==> config.mk <==
export PLATFORM = ihp-sg13g2
export DESIGN_NAME = quad_gray_decoder
export DESIGN_NICKNAME = d
export VERILOG_FILES = /design/src/rtl/quad_gray_decoder.sv
export SDC_FILE = /design/constraint.sdc
export NUM_CORES = 1
export LEC_CHECK = 0
export BUFFER_PORTS_ARGS = -buffer_cell sg13g2_buf_2
export CAP_MARGIN = 25
export CORE_MARGIN = 22
export CORE_UTILIZATION = 59
export CTS_CLUSTER_DIAMETER = 40
export DETAILED_ROUTE_END_ITERATION = 10
export HOLD_SLACK_MARGIN = 0.03
export PLACE_DENSITY = 0.78
export REMOVE_ABC_BUFFERS = 1
export SYNTH_ARGS = -nofsm -noshare
export SYNTH_HDL_FRONTEND = slang
export SYNTH_SLANG_ARGS = --single-unit
==> constraint.sdc <==
create_clock -name clk -period 1.5 [get_ports clk]
set_input_delay 0.3 -clock clk [delete_from_list [all_inputs] [get_ports clk]]
set_output_delay 0.3 -clock clk [all_outputs]
set_load 0.02 [all_outputs]
==> src/rtl/quad_gray_decoder.sv <==
// Quadrature (gray-code) encoder decoder: synchronise, debounce, decode +/-1 gray
// steps and divide them into detents to produce a wrapping position count.
module quad_gray_decoder #(
  parameter int BITS     = 8,
  parameter int DEB_LOG2 = 4,
  parameter int DETENT   = 4
) (
  input  logic            clk,
  input  logic            rst_n,
  input  logic            enc_a,
  input  logic            enc_b,
  input  logic            clr,
  output logic [BITS-1:0] pos,
  output logic            step,
  output logic            dir,
  output logic            err
);

  localparam int ARM_W = DEB_LOG2 + 2;
  localparam logic [ARM_W-1:0] ARM_LAST = ARM_W'((1 << DEB_LOG2) + 3);
  localparam logic [DEB_LOG2-1:0] CNT_MAX = '1;
  localparam logic signed [2:0] SUB_MAX = 3'(DETENT - 1);

  logic                a_meta, s_a, b_meta, s_b;
  logic                f_a, f_b;
  logic [DEB_LOG2-1:0] cnt_a, cnt_b;
  logic [1:0]          prev;
  logic [1:0]          idx;
  logic [1:0]          delta;
  logic signed [2:0]   sub;
  logic [ARM_W-1:0]    arm_cnt;
  logic                armed;

  assign idx   = {f_a, f_a ^ f_b};
  assign delta = idx - prev;

  always_ff @(posedge clk or negedge rst_n) begin
    if (!rst_n) begin
      a_meta <= 1'b0;
      s_a    <= 1'b0;
      b_meta <= 1'b0;
      s_b    <= 1'b0;
    end else begin
      a_meta <= enc_a;
      s_a    <= a_meta;
      b_meta <= enc_b;
      s_b    <= b_meta;
    end
  end

  // A filtered bit only follows its pin after 2^DEB_LOG2 consecutive differing samples.
  always_ff @(posedge clk or negedge rst_n) begin
    if (!rst_n) begin
      f_a   <= 1'b0;
      cnt_a <= '0;
      f_b   <= 1'b0;
      cnt_b <= '0;
    end else begin
      if (s_a == f_a) begin
        cnt_a <= '0;
      end else if (cnt_a == CNT_MAX) begin
        f_a   <= s_a;
        cnt_a <= '0;
      end else begin
        cnt_a <= cnt_a + DEB_LOG2'(1);
      end

      if (s_b == f_b) begin
        cnt_b <= '0;
      end else if (cnt_b == CNT_MAX) begin
        f_b   <= s_b;
        cnt_b <= '0;
      end else begin
        cnt_b <= cnt_b + DEB_LOG2'(1);
      end
    end
  end

  // Hold off decoding until the filters have settled onto the encoder's rest state.
  always_ff @(posedge clk or negedge rst_n) begin
    if (!rst_n) begin
      arm_cnt <= '0;
      armed   <= 1'b0;
    end else if (!armed) begin
      if (arm_cnt == ARM_LAST) armed <= 1'b1;
      arm_cnt <= arm_cnt + ARM_W'(1);
    end
  end

  always_ff @(posedge clk or negedge rst_n) begin
    if (!rst_n) begin
      prev <= 2'd0;
      sub  <= '0;
      pos  <= '0;
      step <= 1'b0;
      dir  <= 1'b1;
      err  <= 1'b0;
    end else begin
      prev <= idx;
      step <= 1'b0;
      if (clr) begin
        pos <= '0;
        sub <= '0;
        err <= 1'b0;
      end else if (armed) begin
        case (delta)
          2'd1: begin
            if (sub == SUB_MAX) begin
              pos  <= pos + BITS'(1);
              sub  <= '0;
              step <= 1'b1;
              dir  <= 1'b1;
            end else begin
              sub <= sub + 3'sd1;
            end
          end
          2'd3: begin
            if (sub == -SUB_MAX) begin
              pos  <= pos - BITS'(1);
              sub  <= '0;
              step <= 1'b1;
              dir  <= 1'b0;
            end else begin
              sub <= sub - 3'sd1;
            end
          end
          2'd2:    err <= 1'b1;
          default: ;
        endcase
      end
    end
  end

endmodule

==> results.md, run 1 <==
- CTS-repair resized insts: 0
- Vias in the first global route: 1,394
- Height of the chip: 121 µm
- Multiplexer share of the synthesized area: 11.0%
- Fin crit share: 90.1%
- Warnings, synthesis: 1
- Area of all placed cells without fillers: 0.00380 mm²
- Endpoint required time on the critical path: 1.59 ns
- Vias/cell: 6.33
- Clock sink count: 37
- Number of endpoints failing setup at the final stage: 0
- Path category of the worst min-delay check: input pin to flip-flop
- Tap cell count: 0
- Post-synthesis share of cell area spent on and, or, nand and nor gates: 21.1%
- Worst setup startpoint: f_a
- Final core utilization: 65.4%
- Synth top cells by count: sg13g2_dfrbpq_1, sg13g2_nor2_1, sg13g2_mux2_1
- DP HPWL: 3940 µm
- Antenna violations before repair: 0
- TritonRoute pass-1 iters: 4
- Number of nets in the layout: 227
- Number of cells traversed by the worst register-to-register path: 6
- Upper clock frequency limit: 0.740 GHz
- Antenna diode instance count: 0
- DRC errors left: 0
- Initial drt markers: 103
- CP Data Arrival Time: 1.44 ns
- Number of buffers inserted by post-CTS setup repair: 0
- Sum of routed wire length over all layers: 5180 µm
- Parity-gate share of the synthesized area counting xor and xnor cells: 8.68%
- Endpoint of the most critical register-to-register path: sub[1]
- Number of cell rows: 20
- Fillers: 271
- Slew at the pin with the worst max-slew slack: 0.333 ns
- Clock-pin slew on the worst setup and hold paths: 0.04 ns
- Residual antenna-violating net count after detailed routing: 0
- Max Buffers Root-to-Sink: 2
- Maximum clock skew at final layout: 0.00331 ns
- Max-cap check violation count: 0
- Crit end category: flip-flop
- Number of distinct library cell variants in the gate-level netlist after synthesis: 31
- Flops & latches, synth: 37
- Count of pins over their slew limit: 0
- Minimum hold slack: 0.165 ns
- WL/cell: 23.2 µm
- Setup repair after global routing missed its margin: false
- Cell with the most instances after synthesis: sg13g2_dfrbpq_1
- Synthesized instance count: 188
- Cell Area, Placed: 0.00365 mm²
- Number of max-fanout violations in the final report: 0
- Leading post-synthesis cells by cell area: sg13g2_dfrbpq_1, sg13g2_mux2_1, sg13g2_xnor2_1
- Count of vias placed by the detailed router: 1,411
- Crit path kind: flip-flop to flip-flop
- Count of input and output buffers: 15
- Last element of the critical path: sub[1]
- Worst Setup Slack post-DPL: 0.190 ns
- Flop-to-flop setup slack: 0.15 ns
- GRT overflow: 0
- Number of levels in the clock H-tree: 3
- Portion of synthesized cell area occupied by the leading cell type: 51.6%
- Type of origin of the critical path: flip-flop
- Max FO, Critical Path: 8
- First-pass GRT wire length: 8490 µm
- Skew-Pair Late Insertion Delay: 0.22 ns
- Leakage Power: 147 nW
- Total power consumption of the routed design: 1.83 mW
- CTS tree: done
- Count of placed standard cells including taps: 211
- Number of hold violations in the final report: 0
- TritonCTS Buffers: 9
- Worst Hold Path Cells: 1
- Overall fraction of global-route tracks in use: 5.37%
- Setup Total Neg Slack: 0 ns
- Area fraction in compound gates after synthesis: 3.56%
- Sequential element share of the synthesized area: 51.6%
- Reg-to-Reg Start: f_a
- Worst max-slew margin expressed relative to the limit: 86.7%
- Share of layout cells above drive strength 1: 13.5%
- IO Count: 16
- Relative area change from synthesis to final layout: 8.17%
- Clock period minus final worst setup slack: 1.35 ns
- Predominant post-synthesis flop cell: sg13g2_dfrbpq_1
- Worst Slack Setup Final: 0.148 ns
- Worst ir drop on vdd: 4.52 mV
- Final RePlAce weighted congestion: 0.475
- Area leader, netlist: sg13g2_dfrbpq_1
- Combinational family with the most area after synthesis: simple AND/OR/NAND/NOR gates
- Pin count of the biggest net entering global routing: 9
- Final instance count without filler cells: 223
- Die X: 121 µm
- Result of the run: finished clean
- Cell at the root of the clock tree: sg13g2_buf_4
- Total standard cell area after synthesis: 0.00351 mm²
- Initial standard-cell utilization of the core: 60.5%
- Core box area: 0.00581 mm²
- Average cell area after synthesis: 18.7 µm²
- Cts hold-fix bufs: 0
- Total die area: 0.0147 mm²
- Total power density per cell area: 482 mW/mm²
-- kinds of logic after synthesis --
logic type,after synthesis
xor+xnor,21
mux,20
compound gates,13
simple gates,84
buf+inv,13
flops,37
-- layer usage --
layer	share of wire (%)	track usage [%]	wire length (µm)	up-vias
Metal1	-	-	-	734
Metal2	57	15.0	2960	650
Metal3	39	7.40	2010	27
Metal4	3.9	0.167	204	0
Metal5	0	0	0	-
-- report_power, final --
| part | total (mW) | switching (mW) | internal, mW |
|---|---|---|---|
| clock | 0.440 | 0.214 | 0.225 |
| combinational | 0.0444 | 0.0272 | 0.0171 |
| sequential | 1.35 | 0.0108 | 1.34 |
-- critical path, stage by stage (launching register included) --
cell and delay (ns):
sg13g2_dfrbpq_1 0.25, sg13g2_xor2_1 0.15, sg13g2_mux2_1 0.29, sg13g2_buf_1 0.15, sg13g2_xnor2_1 0.14, sg13g2_or3_1 0.16
sg13g2_a21oi_1 0.09
-- worst min-delay path by stage --
stage                       from  slack (ns)      to
after floorplan           a_meta        0.18     s_a
after global placement    b_meta        0.19     s_b
after global routing       enc_b        0.14  b_meta
after detailed placement  b_meta        0.19     s_b
after CTS                  enc_b        0.15  b_meta
final                      enc_a        0.17  a_meta
-- area by class of cell --
| class | count | area, µm² | share of cell area, % |
|---|---|---|---|
| Multi-Input combinational cell | 138 | 1560 | 41.0 |
| Clock buffer | 9 | 131 | 3.44 |
| Timing Repair Buffer | 31 | 254 | 6.69 |
| Inverter | 5 | 27.2 | 0.717 |
| Sequential cell | 37 | 1810 | 47.7 |
| Clock inverter | 3 | 16.3 | 0.430 |
-- sequential cells by signal, summed over array words and instances (netlist names) --
name	flops
sub	3
f_a	1
arm_cnt	6
pos	8
a_meta	1
s_a	1
err	1
f_b	1
armed	1
dir	1
cnt_b	4
prev	2
cnt_a	4
b_meta	1
s_b	1
step	1
-- placed cells by master (no fill, tap or decap), types with 3 or more instances in the layout --
cell             Yosys  routed
sg13g2_nand4_1       4       4
sg13g2_xor2_1        7       7
sg13g2_o21ai_1       8       8
sg13g2_mux2_1       17      17
sg13g2_nor2_1       20      20
sg13g2_a21oi_1       3       3
sg13g2_and2_1        3       3
sg13g2_nand2_1      12      12
sg13g2_buf_1         0      15
sg13g2_xnor2_1      14      14
sg13g2_nand3_1      10      10
sg13g2_buf_4         4       9
sg13g2_dfrbpq_1     37      37
sg13g2_nor2b_1       8       8
sg13g2_buf_2         2      16
sg13g2_nand2b_1      7       7
sg13g2_nor3_1        9       9
sg13g2_inv_1         5       8
sg13g2_or2_1         3       3
Power figures use the tool's default switching activity.
==> inputs of run 2 (changes only) <==
Settings changed: SETUP_SLACK_MARGIN set to 0.4.
==> run 2 against run 1 <==
Compared with the run above: core utilization increased by 4.3 points; clock skew hardly changed; first-iteration DRC count grew 17%; setup slack improved by 0.20 ns; flip-flop and latch count stayed put; power is essentially flat; via count up 7.2%; critical path depth unchanged; critical endpoint is now pos[5].
==> results.md, run 2 (synthesis gave the netlist of run 1 again) <==
- Count of pins over their slew limit: 0 (unchanged)
- Number of levels in the clock H-tree: 3 (unchanged)
- Setup Total Neg Slack: 0 ns (unchanged)
- Internal power consumption: 1.58 mW (about the same)
- Tap cell count: 0 (unchanged)
- Upper clock frequency limit: 0.870 GHz (+18%)
- Cells along the critical path: xor2_1 > mux2_2 > buf_2 > mux2_1 > nor3_2 > mux2_1
- IO Count: 16 (unchanged)
- DRC errors left: 0 (unchanged)
- Skew-Pair Late Insertion Delay: 0.22 ns (about the same)
- Total die area: 0.0147 mm² (unchanged)
- Slowest stage delay, CP: 0.22 ns (-0.07 ns)
- Cell Area, Placed: 0.00365 mm² (unchanged)
- Max-cap check violation count: 0 (unchanged)
- CP Data Arrival Time: 1.25 ns (-0.19 ns)
- Final instance count without filler cells: 241 (+8.1%)
- Share of layout cells above drive strength 1: 22.8% (+9.4 points)
- Number of endpoints failing setup at the final stage: 0 (unchanged)
- Number of nets in the layout: 245 (+7.9%)
- Fin crit share: 76.6% (-14 points)
- Clock network fraction of total power: 23.9% (about the same)
- Flip-flop count of the largest register, all copies and words added: 8 (unchanged)
- Antenna diode instance count: 0 (unchanged)
- Most flops, register: pos
- Sum of routed wire length over all layers: 5660 µm (+9.3%)
- Antenna violations before repair: 0 (unchanged)
- Leakage Power: 136 nW (-7.8%)
- CTS tree: done
- Total power density per cell area: 453 mW/mm² (-6.1%)
- Final core utilization: 69.7% (+4.3 points)
- Initial standard-cell utilization of the core: 60.5% (unchanged)
- Height of the chip: 121 µm (unchanged)
- Core box area: 0.00581 mm² (unchanged)
- Die X: 121 µm (unchanged)
- Combinational fraction of design power: 2.5% (about the same)
- Leading cell types in the layout, fill and taps excluded: sg13g2_dfrbpq_1, sg13g2_buf_2, sg13g2_buf_1
- Type of origin of the critical path: flip-flop
- Number of cell rows: 20 (unchanged)
- Vias/cell: 6.27 (-0.85%)
- Number of hold violations in the final report: 0 (unchanged)
- Max Buffers Root-to-Sink: 2 (unchanged)
- Residual antenna-violating net count after detailed routing: 0 (unchanged)
- Setup repair after global routing missed its margin: true
- Power share of the sequential group: 73.6% (about the same)
- Count of input and output buffers: 15 (unchanged)
- Crit end category: flip-flop
- Max FO, Critical Path: 6 (-2)
- Area of all placed cells without fillers: 0.00405 mm² (+6.5%)
- Cell at the root of the clock tree: sg13g2_buf_4
- Initial drt markers: 120 (+17%)
- DP HPWL: 3940 µm (unchanged)
- Count of vias placed by the detailed router: 1,512 (+7.2%)
- Critical-path cell with the highest stage delay: sg13g2_mux2_2
- Crit path kind: flip-flop to flip-flop
- Number of max-fanout violations in the final report: 0 (unchanged)
- TritonRoute pass-1 iters: 6 (+2)
- Path category of the worst min-delay check: input pin to flip-flop
- NetSw: 251 µW (-0.39%)
- Endpoint required time on the critical path: 1.60 ns (about the same)
- First-pass GRT wire length: 8850 µm (+4.2%)
- Commonest non-fill, non-tap cell in the layout: sg13g2_dfrbpq_1
- Clock-pin slew on the worst setup and hold paths: 0.04 ns (about the same)
- Slew at the pin with the worst max-slew slack: 0.242 ns (-0.0914 ns)
- Maximum clock skew at final layout: 0.00377 ns (+0.000462 ns)
- Worst max-slew margin expressed relative to the limit: 90.3% (+3.6 points)
- Clock period minus final worst setup slack: 1.15 ns (-0.203 ns)
- Overall fraction of global-route tracks in use: 5.60% (+0.23 points)
- Net Sw Frac: 13.7% (-0.055 points)
- GRT overflow: 0 (unchanged)
- Worst ir drop on vdd: 3.62 mV (-20%)
- Dominant cell type by count on the critical path: sg13g2_mux2_1
- WL/cell: 23.5 µm (+1.1%)
- Pin count of the biggest net entering global routing: 9 (unchanged)
- Registers with the most flip-flops: pos (8), arm_cnt (6)
- Final RePlAce weighted congestion: 0.475 (unchanged)
- Count of placed standard cells including taps: 211 (unchanged)
- Clock sink count: 37 (unchanged)
- Relative area change from synthesis to final layout: 15.2%
- Vias in the first global route: 1,431 (+2.7%)
- Result of the run: finished clean
- TritonCTS Buffers: 9 (unchanged)
[run 2: cell type report]
type | count | area (µm²)
fill | 251 | 1760
clock inverter | 3 | 16.3
timing repair buffer | 49 | 434
inverter | 5 | 27.2
clock buffer | 9 | 131
multi-input combinational | 138 | 1620
sequential | 37 | 1820
[run 2: worst max-delay path: cells and delay by family (launching register included)]
kind	cells	cell delay (ns)
flops	1	0.21
xor+xnor	1	0.12
buf+inv	1	0.10
mux	3	0.52
simple gates	1	0.08
[run 2: metrics by stage]
step | hold slack, ns | setup slack (ns) | total power, mW
floorplan | 0.184 | 0.199 | 1.38
CTS | 0.154 | 0.355 | 1.85
global placement | 0.187 | 0.256 | 1.40
finish | 0.167 | 0.351 | 1.83
detailed placement | 0.187 | 0.190 | 1.41
global route | 0.136 | 0.285 | 1.89
[run 2: layer usage]
layer	up-vias	track usage, %	wire length (µm)	part of all wire [%]
Metal5	-	0	34	0.60
Metal1	773	-	-	-
Metal4	5	0.301	323	5.7
Metal2	683	15.6	3200	57
Metal3	51	7.60	2100	37
[run 2: worst paths after layout]
| path | slack (ns) | startpoint | end | cells past startpoint |
|---|---|---|---|---|
| setup / recovery | 0.35 | prev[0] | pos[5] | 6 |
| min in group asynchronous | 0.32 | rst_n | step | 1 |
| setup reg to reg | 0.35 | prev[0] | pos[5] | 6 |
| max in group asynchronous | 0.80 | rst_n | cnt_b[2] | 3 |
| hold reg to reg | 0.20 | b_meta | s_b | 0 |
| hold / removal | 0.17 | enc_b | b_meta | 1 |
[run 2: power groups by stage]
stage	clock, mW	sequential (mW)	combinational, mW
final	0.438	1.35	0.0455
after global routing	0.491	1.35	0.0504
after CTS	0.452	1.35	0.0454
after detailed placement	0	1.36	0.0449
after global placement	0	1.36	0.0420
after floorplan	0	1.36	0.0172
[run 2: timing repair]
action,CTS,global route
hold buffers,0,0
setup buffers,14,4
pin swaps,2,1
endpoints found under the setup margin,11,11
resized for setup,21,7
